<file path="src/rtl/noc_output_arbiter_if.sv">
// Handshake bundle between the input ports and one output-link arbiter.
// The arbiter connects to the slave modport; the requesting side uses master.
interface noc_output_arbiter_if #(
    parameter int NPORT = 5,
    parameter int CW    = 4
);
    logic [NPORT-1:0] req;
    logic [NPORT-1:0] tail;
    logic             credit_return;
    logic [NPORT-1:0] grant;
    logic             fire;
    logic [CW-1:0]    credits;
    logic             busy;
    logic             credit_err;

    modport slave (
        input  req,
        input  tail,
        input  credit_return,
        output grant,
        output fire,
        output credits,
        output busy,
        output credit_err
    );

    modport master (
        output req,
        output tail,
        output credit_return,
        input  grant,
        input  fire,
        input  credits,
        input  busy,
        input  credit_err
    );
endinterface

</file>
<file path="src/rtl/noc_output_arbiter.sv">
// Round-robin, packet-locking arbiter for one router output link, with
// credit-based flow control toward the downstream input FIFO.
module noc_output_arbiter #(
    parameter int NPORT   = 5,
    parameter int CREDITS = 8,
    parameter int CW      = 4
) (
    input  logic                clk,
    input  logic                rst,
    noc_output_arbiter_if.slave arb
);

    localparam int PW = (NPORT > 1) ? $clog2(NPORT) : 1;

    localparam logic [0:0] ST_IDLE   = 1'b0;
    localparam logic [0:0] ST_LOCKED = 1'b1;

    localparam logic [CW-1:0] CRED_MAX = CW'(CREDITS);

    logic [0:0]       state_q,  state_d;
    logic [NPORT-1:0] grant_q,  grant_d;
    logic [PW-1:0]    rr_ptr_q, rr_ptr_d;
    logic [CW-1:0]    credits_q, credits_d;
    logic             credit_err_q, credit_err_d;

    logic             owner_req;
    logic             owner_tail;
    logic             fire;
    logic [PW-1:0]    winner;

    // First requester at or above ptr, wrapping past NPORT-1 back to 0.
    function automatic logic [NPORT-1:0] rr_pick(input logic [NPORT-1:0] r,
                                                 input logic [PW-1:0]    ptr);
        logic [NPORT-1:0] w;
        logic             found;
        int               idx;
        w     = '0;
        found = 1'b0;
        for (int i = 0; i < NPORT; i++) begin
            idx = (int'(ptr) + i) % NPORT;
            if (!found && r[idx[PW-1:0]]) begin
                w[idx[PW-1:0]] = 1'b1;
                found          = 1'b1;
            end
        end
        return w;
    endfunction

    function automatic logic [PW-1:0] onehot_to_idx(input logic [NPORT-1:0] oh);
        logic [PW-1:0] k;
        k = '0;
        for (int i = 0; i < NPORT; i++) begin
            if (oh[i]) k = PW'(i);
        end
        return k;
    endfunction

    function automatic logic [PW-1:0] ptr_after(input logic [PW-1:0] idx);
        if (idx == PW'(NPORT - 1)) return '0;
        return idx + 1'b1;
    endfunction

    assign owner_req  = |(grant_q & arb.req);
    assign owner_tail = |(grant_q & arb.tail);
    assign winner     = onehot_to_idx(grant_q);

    // A flit moves only from the locked owner, and only into a free slot.
    assign fire = rst && (state_q == ST_LOCKED) && owner_req && (credits_q != '0);

    always_comb begin
        state_d  = state_q;
        grant_d  = grant_q;
        rr_ptr_d = rr_ptr_q;
        case (state_q)
            ST_IDLE: begin
                if (arb.req != '0) begin
                    grant_d = rr_pick(arb.req, rr_ptr_q);
                    state_d = ST_LOCKED;
                end
            end
            ST_LOCKED: begin
                if (fire && owner_tail) begin
                    grant_d  = '0;
                    state_d  = ST_IDLE;
                    rr_ptr_d = ptr_after(winner);
                end
            end
            default: begin
                grant_d = '0;
                state_d = ST_IDLE;
            end
        endcase
    end

    // Returned credit with the buffer already fully free is a protocol error.
    always_comb begin
        credits_d    = credits_q;
        credit_err_d = credit_err_q;
        case ({fire, arb.credit_return})
            2'b10: credits_d = credits_q - 1'b1;
            2'b01: begin
                if (credits_q == CRED_MAX) credit_err_d = 1'b1;
                else                       credits_d    = credits_q + 1'b1;
            end
            default: credits_d = credits_q;
        endcase
    end

    always_ff @(posedge clk or negedge rst) begin
        if (!rst) begin
            state_q      <= ST_IDLE;
            grant_q      <= '0;
            rr_ptr_q     <= '0;
            credits_q    <= CRED_MAX;
            credit_err_q <= 1'b0;
        end else begin
            state_q      <= state_d;
            grant_q      <= grant_d;
            rr_ptr_q     <= rr_ptr_d;
            credits_q    <= credits_d;
            credit_err_q <= credit_err_d;
        end
    end

    assign arb.grant      = grant_q;
    assign arb.fire       = fire;
    assign arb.credits    = credits_q;
    assign arb.busy       = (state_q == ST_LOCKED);
    assign arb.credit_err = credit_err_q;

endmodule

</file>
<file path="src/flat_wrapper.sv">
// flat-port wrapper written by rule: the top's interface ports become plain ports
module noc_output_arbiter_flat 
#(
    parameter int NPORT   = 5,
    parameter int CREDITS = 8,
    parameter int CW      = 4
)
  (clk, rst, arb_req, arb_tail, arb_credit_return, arb_grant, arb_fire, arb_credits, arb_busy, arb_credit_err);
  noc_output_arbiter_if #(.NPORT(NPORT), .CW(CW)) arb_i ();
  input  logic clk;
  input  logic rst;
  input wire logic [$bits(arb_i.req)-1:0] arb_req;
  input wire logic [$bits(arb_i.tail)-1:0] arb_tail;
  input wire logic [$bits(arb_i.credit_return)-1:0] arb_credit_return;
  output wire logic [$bits(arb_i.grant)-1:0] arb_grant;
  output wire logic [$bits(arb_i.fire)-1:0] arb_fire;
  output wire logic [$bits(arb_i.credits)-1:0] arb_credits;
  output wire logic [$bits(arb_i.busy)-1:0] arb_busy;
  output wire logic [$bits(arb_i.credit_err)-1:0] arb_credit_err;
  assign arb_i.req = arb_req;
  assign arb_i.tail = arb_tail;
  assign arb_i.credit_return = arb_credit_return;
  assign arb_grant = arb_i.grant;
  assign arb_fire = arb_i.fire;
  assign arb_credits = arb_i.credits;
  assign arb_busy = arb_i.busy;
  assign arb_credit_err = arb_i.credit_err;
  noc_output_arbiter #(.NPORT(NPORT), .CREDITS(CREDITS), .CW(CW)) u_core (.clk(clk), .rst(rst), .arb(arb_i));
endmodule
</file>
<file path="config.mk">
export PLATFORM = asap7
export DESIGN_NAME = noc_output_arbiter_flat
export DESIGN_NICKNAME = d
export VERILOG_FILES = /design/src/rtl/noc_output_arbiter_if.sv /design/src/rtl/noc_output_arbiter.sv /design/src/flat_wrapper.sv
export SDC_FILE = /design/constraint.sdc
export NUM_CORES = 1
export LEC_CHECK = 0
export ABC_AREA = 1
export BUFFER_PORTS_ARGS = -buffer_cell BUFx4_ASAP7_75t_R
export CORE_ASPECT_RATIO = 1.5
export CORE_UTILIZATION = 53
export CORNER = TC
export DETAILED_ROUTE_END_ITERATION = 16
export GPL_ROUTABILITY_DRIVEN = 0
export PLACE_DENSITY = 0.75
export SETUP_SLACK_MARGIN = 5.0
export SLEW_MARGIN = 20
export SYNTH_ARGS = -nofsm -noshare
export SYNTH_HDL_FRONTEND = slang
export SYNTH_SLANG_ARGS = --single-unit
</file>
<file path="constraint.sdc">
# times in ps, capacitances in fF
create_clock -name clk -period 1095 [get_ports clk]
set_clock_uncertainty 15 [all_clocks]
set_input_delay 54.75 -clock clk [delete_from_list [all_inputs] [get_ports clk]]
set_output_delay 54.75 -clock clk [all_outputs]
set_load 5 [all_outputs]
</file>
==> results of run 1 <==
per-layer routing:
metal  vias to the layer above  GRT usage  wire length [microns]
M4                           6     0.0235                     44
M3                          88      0.182                    282
M6                           0          0                      0
M1                         785          -                      -
M7                           -          0                      0
M2                        1075      0.168                    172
M5                           0     0.0206                      7
synth_stat cells, drive strengths merged (5+ instances only):
| master | number | area share |
|---|---|---|
| AO21 | 7 | 0.023 |
| AOI21 | 24 | 0.11 |
| BUF | 5 | 0.029 |
| DFFASRHQN | 14 | 0.20 |
| INV | 38 | 0.067 |
| NAND2 | 31 | 0.11 |
| NAND3 | 7 | 0.042 |
| NOR2 | 24 | 0.088 |
| NOR3 | 6 | 0.036 |
| OAI21 | 36 | 0.16 |
| XOR2 | 5 | 0.030 |
metrics by stage:
stage           util  cell area, sq um  hold slack, ps
6_report       0.647              31.0            10.5
4_1_cts        0.647              31.0            10.3
3_5_place_dp   0.637              30.5            42.8
5_1_grt        0.647              31.0            8.15
3_3_place_gp   0.637              30.5            42.2
2_1_floorplan      -              27.0            13.1
final cells by class:
class,instances,area [sq um]
Clock buffer,4,0.394
Tie cell,14,0.612
Multi-Input combinational cell,165,18.6
Fill cell,294,16.9
Sequential cell,14,5.31
Timing Repair Buffer,25,2.52
Tap cell,62,1.81
Inverter,38,1.78
flip-flops by register name, indices dropped and copies added (netlist names):
| signal | flops |
|---|---|
| u_core.arb.credits | 4 |
| u_core.arb.grant | 5 |
| u_core.arb.credit_err | 1 |
| u_core.arb.busy | 1 |
| u_core.rr_ptr_q | 3 |
logic make-up after synthesis:
logic type,count (synthesis)
other cells,1
flops,14
fa+ha+maj,2
buf+inv,43
xor+xnor,7
simple gates,83
compound gates,73
power groups by stage:
stage	clock, W	combinational (W)	sequential [W]
after floorplan	0	0.000160	0.0000265
after global placement	0	0.000172	0.0000325
after detailed placement	0	0.000172	0.0000327
after CTS	0.0000110	0.000172	0.0000322
after global routing	0.0000115	0.000180	0.0000328
final	0.0000108	0.000172	0.0000322
worst register-to-register path, delay by kind of cell (launching register included):
kind                   cells  stage delay, ps
buffers and inverters      3              84
AOI/OAI and AO/OA          3              80
DFF                        1             115
and+or+nand+nor            6             141
layout by cell type, fill, tap and decap left out, types with 3 or more instances in the layout:
master / instances
DFFASRHQNx1: 14
AO22x1: 4
OAI21x1: 36
BUFx4: 24
NAND2x1: 28
AO21x1: 7
NOR2x1: 20
OR3x1: 3
XOR2x2: 5
AND2x2: 4
AOI21x1: 24
NOR2x2: 4
INVx1: 34
NAND2x2: 3
AND3x1: 4
TIEHIx1: 14
BUFx2: 4
NAND3x1: 7
NOR3x1: 6
path summary, 6_finish.rpt:
check                                         to  slack (ps)  cells past startpoint                   from
max                          u_core.arb.grant[4]         644                     12     u_core.rr_ptr_q[2]
min reg2reg                u_core.arb.credit_err          42                      1  u_core.arb.credit_err
max reg2reg                  u_core.arb.grant[4]         644                     12     u_core.rr_ptr_q[2]
min                        u_core.arb.credits[0]          10                      2                    rst
min in group clk           u_core.arb.credit_err          42                      1  u_core.arb.credit_err
max in group asynchronous  u_core.arb.credits[3]        1022                      2                    rst
==> impl_metrics.csv, run 1 <==
group,metric,value,unit
power,leakage,21.4,nW
cts,cts.path.max_buffers,2,
route,antenna_left,0,
cts,cts_resized,0,
worst_setup_path,path_class,"flip-flop to flip-flop",
cts,cts_setup_buffers,0,
synthesis,synth-adder-area-share,0.0154,
power,power_switching,0.000127,W
worst_setup_path,cpPeakStageDelay,115,ps
timing,slew_violations,0,
synthesis,syn_inst,223,
cts,cts_root_buf,"BUFx2",
route,wl_per_cell,1.57,microns
worst_setup_path,worstPathArrival,462,ps
synthesis,synth-xor-area-share,0.0424,
cts,clock-sinks,14,
floorplanning,dieArea,82.7,sq um
route,vias,1954,
synthesis,synth-compound-area-share,0.316,
route,drtIter0Drc,28,
power,p_per_area,6920,mW/mm^2
floorplanning,io_pins,25,
synthesis,yosysSeqAreaShare,0.201,
worst_setup_path,crit_path_start_kind,"flip-flop",
floorplanning,fp.coreArea,47.9,sq um
timing,rsz0062_at_grt,"false",
power,sequentialPowerShare,0.150,
power,total_power,0.000214,W
global_routing,grt_pass1_vias,1913,
global_routing,overflow,0,
cts,clock_latency,43,ps
synthesis,synth.distinct_cells,30,
synthesis,synth-simple-area-share,0.328,
placement,dp_hpwl,436,microns
finish,drive_gt1_frac,0.208,
worst_setup_path,crit_slowest_cell,"DFFASRHQNx1",
cts,cts_hold_buf,1,
finish,n_antenna_cell,0,
power,p_comb_frac,0.800,
worst_setup_path,worstPathRequired,1106,ps
timing,worst_pin_slew,130,ps
worst_setup_path,crit_top_cell,"NOR2x2",
cts,cts_tree,"built",
route,routed_wl,506,microns
cts,worst_setup_hold_path_clk_slew,25,ps
timing,setup_viol,0,
finish,syn2layout_area_growth,17.1,%
finish,layout.cells.non_filler,322,
floorplanning,die_height,10.7,microns
global_routing,grt_max_degree,16,
cts,cts_made_buffers,3,
synthesis,syn_area,26.4,sq um
synthesis,synthArstFlopShare,1.00,
timing,max_freq,2220,MHz
route,drt_pass1_iterations,2,
worst_setup_path,cp_top_family,"simple AND/OR/NAND/NOR gates",
route,via_per_inst,6.07,
route,drc_errors,0,
synthesis,synth_warnings,1,
timing,layout_min_cycle_time,451,ps
placement,dpl.cell_count,317,
power,clock_power_share,0.050,
timing,final_hold_viol_count,0,
cts,htree_levels,1,
run_status,status,"finished, final reports clean",
worst_hold_path,min_path_type,"primary input to asynchronous set/reset pin",
power,internal_power,0.0000877,W
power,p_sw_frac,0.591,
worst_setup_path,worstPathCellList,"INVx1 -> AOI21x1 -> NOR2x2 -> INVx3 -> AOI21x1 -> NOR2x2 -> NAND2x2 -> NOR2x2 -> INVx5 -> NOR3x1 -> OAI21x1 -> NAND2x1",
synthesis,yosys_register_bits,14,
power,vdd_drop_max,2.73,mV
worst_setup_path,path_buf_inv,3,
timing,slew_headroom,0.595,
placement,place_ws,648,ps
placement,portBuffers,24,
timing,layout_setup_ws,644,ps
global_routing,grt_first_pass_wirelength,864,microns
synthesis,synthFlopType,"DFFASRHQNx1",
finish,layout.nets,276,
timing,final.setup.tns,0,ps
worst_setup_path,path_max_fanout,11,
floorplanning,num_rows,31,
floorplanning,start_util,0.552,
global_routing,grtUsageTotal,0.0819,
flow_run,drv_cap,0,
timing,finalCritPeriodShare,0.412,
synthesis,synth_comb_area_leader,"simple AND/OR/NAND/NOR gates",
floorplanning,die_w,7.77,microns
synthesis,syn_avg_cell_area,0.119,sq um
worst_setup_path,cp-end-kind,"flip-flop",
Note: power is estimated with default switching activity, not from simulation.
==> run 2: changes to the inputs <==
--- a/config.mk
+++ b/config.mk
@@ -12,7 +12,7 @@
 export CORNER = TC
 export DETAILED_ROUTE_END_ITERATION = 16
 export GPL_ROUTABILITY_DRIVEN = 0
-export PLACE_DENSITY = 0.75
+export PLACE_DENSITY = 0.78
 export SETUP_SLACK_MARGIN = 5.0
 export SLEW_MARGIN = 20
 export SYNTH_ARGS = -nofsm -noshare
==> constraint.sdc (replaced) <==
# times in ps, capacitances in fF
create_clock -name clk -period 380 [get_ports clk]
set_clock_uncertainty 15 [all_clocks]
set_input_delay 19 -clock clk [delete_from_list [all_inputs] [get_ports clk]]
set_output_delay 19 -clock clk [all_outputs]
set_load 5 [all_outputs]
==> run 2 against run 1 <==
Final cell count increased by 12%. Setup slack got worse by 630 ps. Clock power increased to 2.9 times the previous value. Die area unchanged. Maximum frequency increased by 23%. Largest cell class unchanged.
==> impl_metrics.csv, run 2 (synthesis results as in run 1) <==
group,metric,value,unit
global_routing,grtUsageTotal,0.0888,
worst_setup_path,crit_path_start_kind,"flip-flop",
global_routing,overflow,0,
global_routing,grt_max_degree,15,
worst_setup_path,worstPathCellList,"BUFx3 -> XNOR2x2 -> BUFx6f -> OAI21x1 -> AOI21x1 -> NOR2x1 -> OAI21x1 -> NOR2x2 -> INVx5 -> NOR3x2 -> OAI21x1 -> NAND2x1",
worst_setup_path,cp_top_family,"buffers and inverters",
placement,dpl.cell_count,339,
finish,layout_common_cells,"36 x OAI21x1, 31 x BUFx3, 29 x INVx1, 26 x NAND2x1",
placement,portBuffers,24,
worst_setup_path,r2r_setup_slack,14,ps
route,wl_per_cell,1.60,microns
finish,final_common_cell,"OAI21x1",
timing,setup_viol,0,
floorplanning,num_rows,31,
cts,cts.path.max_buffers,2,
global_routing,grt_pass1_vias,2080,
finish,largest_register_ffs,5,
floorplanning,die_w,7.77,microns
worst_setup_path,crit_end,"u_core.arb.grant[3]",
timing,layout_setup_ws,14.0,ps
power,p_per_area,21000,mW/mm^2
timing,layout_min_cycle_time,366,ps
cts,cts_tree,"built",
floorplanning,dieArea,82.7,sq um
cts,clock_latency,44,ps
floorplanning,die_height,10.7,microns
route,drtIter0Drc,19,
finish,layout.cells.non_filler,361,
worst_setup_path,worstPathArrival,378,ps
finish,drive_gt1_frac,0.351,
route,routed_wl,577,microns
finish,layout.nets,315,
worst_setup_path,worstRegToRegCells,12,
worst_hold_path,whs_path_depth,4,
finish,fin_util,0.741,
worst_setup_path,cp-startpoint,"u_core.rr_ptr_q[0]",
placement,placed_area,32.5,sq um
cts,htree_levels,1,
timing,slew_headroom,0.786,
placement,place_ws,0.552,ps
run_status,status,"finished, final reports clean",
worst_setup_path,worstPathRequired,392,ps
worst_setup_path,cp-end-kind,"flip-flop",
worst_hold_path,min_path_type,"primary input to flip-flop",
global_routing,grt_first_pass_wirelength,928,microns
cts,cts_made_buffers,3,
finish,final_area,35.5,sq um
timing,max_freq,2730,MHz
worst_setup_path,path_class,"flip-flop to flip-flop",
floorplanning,start_util,0.552,
route,drc_errors,0,
route,via_per_inst,5.95,
finish,n_antenna_cell,0,
worst_setup_path,cp.depth,12,
route,vias,2148,
worst_setup_path,crit_top_cell,"OAI21x1",
cts,worst_setup_hold_path_clk_slew,25,ps
worst_setup_path,crit_slowest_cell,"DFFASRHQNx1",
route,antenna_left,0,
power,vdd_drop_max,8.70,mV
timing,rsz0062_at_grt,"true",
timing,worst_pin_slew,68.3,ps
worst_setup_path,worstReg2RegEnd,"u_core.arb.grant[3]",
route,drt_pass1_iterations,2,
floorplanning,fp.coreArea,47.9,sq um
timing,hold_slack,12.6,ps
flow_run,drv_cap,0,
placement,dp_hpwl,467,microns
worst_setup_path,cpPeakStageDelay,73,ps
finish,syn2layout_area_growth,34.3,%
timing,finalCritPeriodShare,0.963,
power,leakage,27.5,nW
cts,cts_root_buf,"BUFx2",
timing,slew_violations,0,
timing,final_hold_viol_count,0,
floorplanning,io_pins,25,
worst_setup_path,path_max_fanout,7,
cts,clock-sinks,14,
worst_setup_path,path_buf_inv,3,
worst_setup_path,rr_startpoint,"u_core.rr_ptr_q[0]",
## run 2: cell count changes in the layout (fill, tap and decap cells not counted)
cell     delta
INVx1       -5
NOR2x2      +1
NOR2x1      -1
BUFx2       +2
NOR3x2      +4
NAND2x2     +2
NAND2x1     -2
BUFx3      +31
NOR3x1      -4
INVx4       +1
BUFx6f      +6
INVx2       +4
## run 2: where the power goes
group / leakage (nW) / switching (W) / internal (W)
combinational: 24.7 / 0.000385 / 0.000255
sequential: 2.37 / 0.0000120 / 0.0000635
clock: 0.443 / 0.0000147 / 0.0000169
total: 27.5 / 0.000412 / 0.000335
## run 2: worst min-delay path by stage
stage	start	end	slack, ps
floorplan	rst	u_core.arb.credits[3]	-23
global placement	rst	u_core.arb.credits[2]	11
detailed placement	rst	u_core.arb.credits[2]	11
CTS	arb_credit_return	u_core.arb.credit_err	12
global route	arb_credit_return	u_core.arb.credit_err	13
finish	arb_credit_return	u_core.arb.credit_err	13
## run 2: tightest hold or removal path, delay by kind of cell
kind,cells,cell delay (ps)
buffers and inverters,2,45
AND/OR/NAND/NOR,1,13
AO/OA/AOI/OAI,1,10
## run 2: stage by stage
step                      TNS, ps  total power, W
after floorplan             -5.24        0.000538
after global placement          0        0.000633
after detailed placement        0        0.000637
after CTS                       0        0.000676
after global routing            0        0.000776
final                           0        0.000747
## run 2: layout make-up
cell class / count / area, sq um
tie: 14 / 0.612
fill: 262 / 12.4
inverter: 38 / 1.88
tap: 62 / 1.81
timing repair buffer: 64 / 6.25
multi-input combinational: 165 / 19.3
sequential: 14 / 5.31
clock buffer: 4 / 0.394
## run 2: layer usage
metal / wire, microns / vias up / GRT usage
M7: 0 / - / 0
M6: 0 / 0 / 0
M5: 7 / 0 / 0.0164
M4: 49 / 9 / 0.0235
M3: 338 / 93 / 0.216
M2: 182 / 1187 / 0.166
M1: - / 859 / -
## run 2: repair_timing
action	4_1_cts	5_1_grt
gates cloned	0	0
endpoints found under the setup margin	5	6
setup buffers	2	13
hold buffers	3	0
pin swaps	0	11
resized for setup	0	13
hold endpoints to repair	14	0
==> run 3: changes to the inputs <==
--- a/config.mk
+++ b/config.mk
@@ -5,14 +5,13 @@
 export SDC_FILE = /design/constraint.sdc
 export NUM_CORES = 1
 export LEC_CHECK = 0
-export ABC_AREA = 1
 export BUFFER_PORTS_ARGS = -buffer_cell BUFx4_ASAP7_75t_R
 export CORE_ASPECT_RATIO = 1.5
 export CORE_UTILIZATION = 53
 export CORNER = TC
 export DETAILED_ROUTE_END_ITERATION = 16
 export GPL_ROUTABILITY_DRIVEN = 0
-export PLACE_DENSITY = 0.78
+export PLACE_DENSITY_LB_ADDON = 0.15
 export SETUP_SLACK_MARGIN = 5.0
 export SLEW_MARGIN = 20
 export SYNTH_ARGS = -nofsm -noshare
==> run 3 against run 2 <==
Clock-buffer cell count is the same. Combinational power fell by 37%. Register-to-register slack gained 4 ps. Core utilization down 7.7 points. Critical path type unchanged.
==> impl_metrics.csv, run 3 <==
group,metric,value,unit
route,vias,1959,
cts,clock-sinks,14,
worst_setup_path,worstPathArrival,374,ps
power,p_per_area,18600,mW/mm^2
cts,cts_resized,0,
timing,rsz0062_at_grt,"false",
floorplanning,fp.coreArea,41.9,sq um
synthesis,syn_area,23.2,sq um
worst_setup_path,worstRegToRegCells,10,
worst_setup_path,path_max_fanout,4,
synthesis,synth_top_cells_by_count,"18 x AND2x2, 18 x INVx1, 15 x AO21x1",
timing,slew_violations,0,
worst_setup_path,path_class,"flip-flop to flip-flop",
power,leakage,20.6,nW
synthesis,synthFlopType,"DFFASRHQNx1",
placement,placed_area,27.0,sq um
synthesis,yosys_register_bits,14,
floorplanning,die_height,10.1,microns
floorplanning,io_pins,25,
worst_setup_path,cpPeakStageDelay,73,ps
route,wl_per_cell,1.87,microns
finish,n_antenna_cell,0,
synthesis,yosysSeqAreaShare,0.229,
placement,portBuffers,24,
synthesis,synth.distinct_cells,42,
synthesis,netlist_top_cells_area,"DFFASRHQNx1 23%, AND2x2 6.8%, AND4x1 5.7%",
timing,setup_viol,0,
synthesis,syn_avg_cell_area,0.125,sq um
route,via_per_inst,6.87,
worst_hold_path,min_path_type,"primary input to asynchronous set/reset pin",
cts,worst_setup_hold_path_clk_slew,25,ps
global_routing,grt_first_pass_wirelength,855,microns
worst_setup_path,crit_path_start_kind,"flip-flop",
timing,hold_slack,8.31,ps
worst_setup_path,cp-startpoint,"u_core.arb.credits[3]",
placement,dp_hpwl,441,microns
flow_run,drv_cap,0,
finish,final_common_cell,"BUFx4",
finish,final_area,27.8,sq um
worst_setup_path,cp-end-kind,"flip-flop",
finish,layout.nets,243,
power,vdd_drop_max,8.01,mV
global_routing,grt_pass1_vias,1802,
route,drc_errors,0,
floorplanning,dieArea,74.8,sq um
timing,layout_min_cycle_time,362,ps
finish,drive_gt1_frac,0.379,
cts,cts_root_buf,"BUFx2",
synthesis,synth_warnings,1,
synthesis,synth.top_cell.area_share,0.229,
global_routing,grtUsageTotal,0.0904,
floorplanning,num_rows,29,
worst_setup_path,crit_end,"u_core.arb.credits[3]",
timing,finalCritPeriodShare,0.952,
worst_setup_path,rr_startpoint,"u_core.arb.credits[3]",
cts,cts.path.max_buffers,2,
finish,largest_register_ffs,5,
global_routing,overflow,0,
timing,worst_pin_slew,65.5,ps
worst_setup_path,worstReg2RegEnd,"u_core.arb.credits[3]",
route,drtIter0Drc,57,
worst_setup_path,worstPathCellList,"AND4x1 -> OR3x1 -> AO21x2 -> NAND2x2 -> INVx2 -> FAx1 -> FAx1 -> XNOR2x2 -> AND2x2 -> XNOR2x1",
worst_setup_path,r2r_setup_slack,18,ps
cts,cts_tree,"built",
timing,final.setup.tns,0,ps
timing,max_freq,2760,MHz
synthesis,synthArstFlopShare,1.00,
timing,final_hold_viol_count,0,
cts,cts_made_buffers,3,
synthesis,syn_inst,185,
worst_setup_path,worstPathRequired,392,ps
finish,syn2layout_area_growth,19.9,%
route,routed_wl,533,microns
cts,htree_levels,1,
run_status,status,"finished, final reports clean",
route,drt_pass1_iterations,3,
finish,layout_common_cells,"24 x BUFx4, 18 x INVx1, 18 x AND2x2, 15 x AO21x1",
floorplanning,die_w,7.40,microns
finish,multiInputGateArea,15.0,sq um
finish,fillers,231,
finish,seq_area,5.31,sq um
cts,clock_latency,42,ps
timing,slew_headroom,0.795,
route,antenna_left,0,
worst_setup_path,crit_slowest_cell,"DFFASRHQNx1",
global_routing,grt_max_degree,20,
worst_setup_path,crit_top_cell,"FAx1",
synthesis,yosysTopAreaCell,"DFFASRHQNx1",
floorplanning,start_util,0.554,
==> run 3: kinds of logic after synthesis <==
| logic type | synth area share |
|---|---|
| AOI/OAI and AO/OA | 0.317 |
| other | 0.00189 |
| xor gates and xnor gates | 0.0289 |
| DFF | 0.229 |
| buffers and inverters | 0.121 |
| adders and majority gates | 0.0176 |
| and+or+nand+nor | 0.285 |
==> run 3: repair_timing <==
action | 4_1_cts | 5_1_grt
endpoints found under the hold margin | 15 | 0
hold buffers | 3 | 0
setup endpoints to repair | 0 | 3
setup buffers | 0 | 2
==> run 3: routing by layer <==
layer | GRT usage | wire, microns
M7 | 0 | 0
M6 | 0 | 0
M5 | 0.0298 | 13
M4 | 0.00994 | 48
M3 | 0.211 | 303
M2 | 0.180 | 168
==> run 3: final cells by class <==
| cell class | instances | area share |
|---|---|---|
| Multi-Input combinational cell | 136 | 0.541 |
| Sequential cell | 14 | 0.191 |
| Timing Repair Buffer | 37 | 0.132 |
| Tap cell | 58 | 0.0608 |
| Inverter | 22 | 0.0393 |
| Tie cell | 14 | 0.0220 |
| Clock buffer | 4 | 0.0142 |
==> run 3: worst min path at each step <==
stage               start                    end
floorplan             rst  u_core.arb.credits[3]
global placement      rst  u_core.arb.credit_err
detailed placement    rst  u_core.arb.credit_err
CTS                   rst  u_core.arb.credit_err
global route          rst  u_core.arb.credit_err
finish                rst  u_core.arb.credit_err
==> run 3: power breakdown <==
part | internal, W | switching, W
Sequential | 0.0000684 | 0.0000188
Clock | 0.0000169 | 0.0000137
Combinational | 0.000185 | 0.000215
==> run 3: worst max-delay path, delay by kind of cell (launching register included) <==
family                     cells  cell delay (ps)
adders and majority gates      2               58
buffers and inverters          1               13
xor gates and xnor gates       2               55
DFF                            1               73
and+or+nand+nor                4               97
AOI/OAI and AO/OA              1               34
==> run 3: through the flow <==
| stage | util | std cells | power [W] | setup WS, ps |
|---|---|---|---|---|
| finish | 0.664 | 285 | 0.000518 | 18.2 |
| global route | 0.664 | 285 | 0.000535 | 8.06 |
| CTS | 0.660 | 283 | 0.000513 | 8.33 |
| detailed placement | 0.645 | 276 | 0.000481 | 5.10 |
| global placement | 0.645 | 276 | 0.000476 | 12.8 |
| floorplan | - | 198 | 0.000428 | 9.76 |
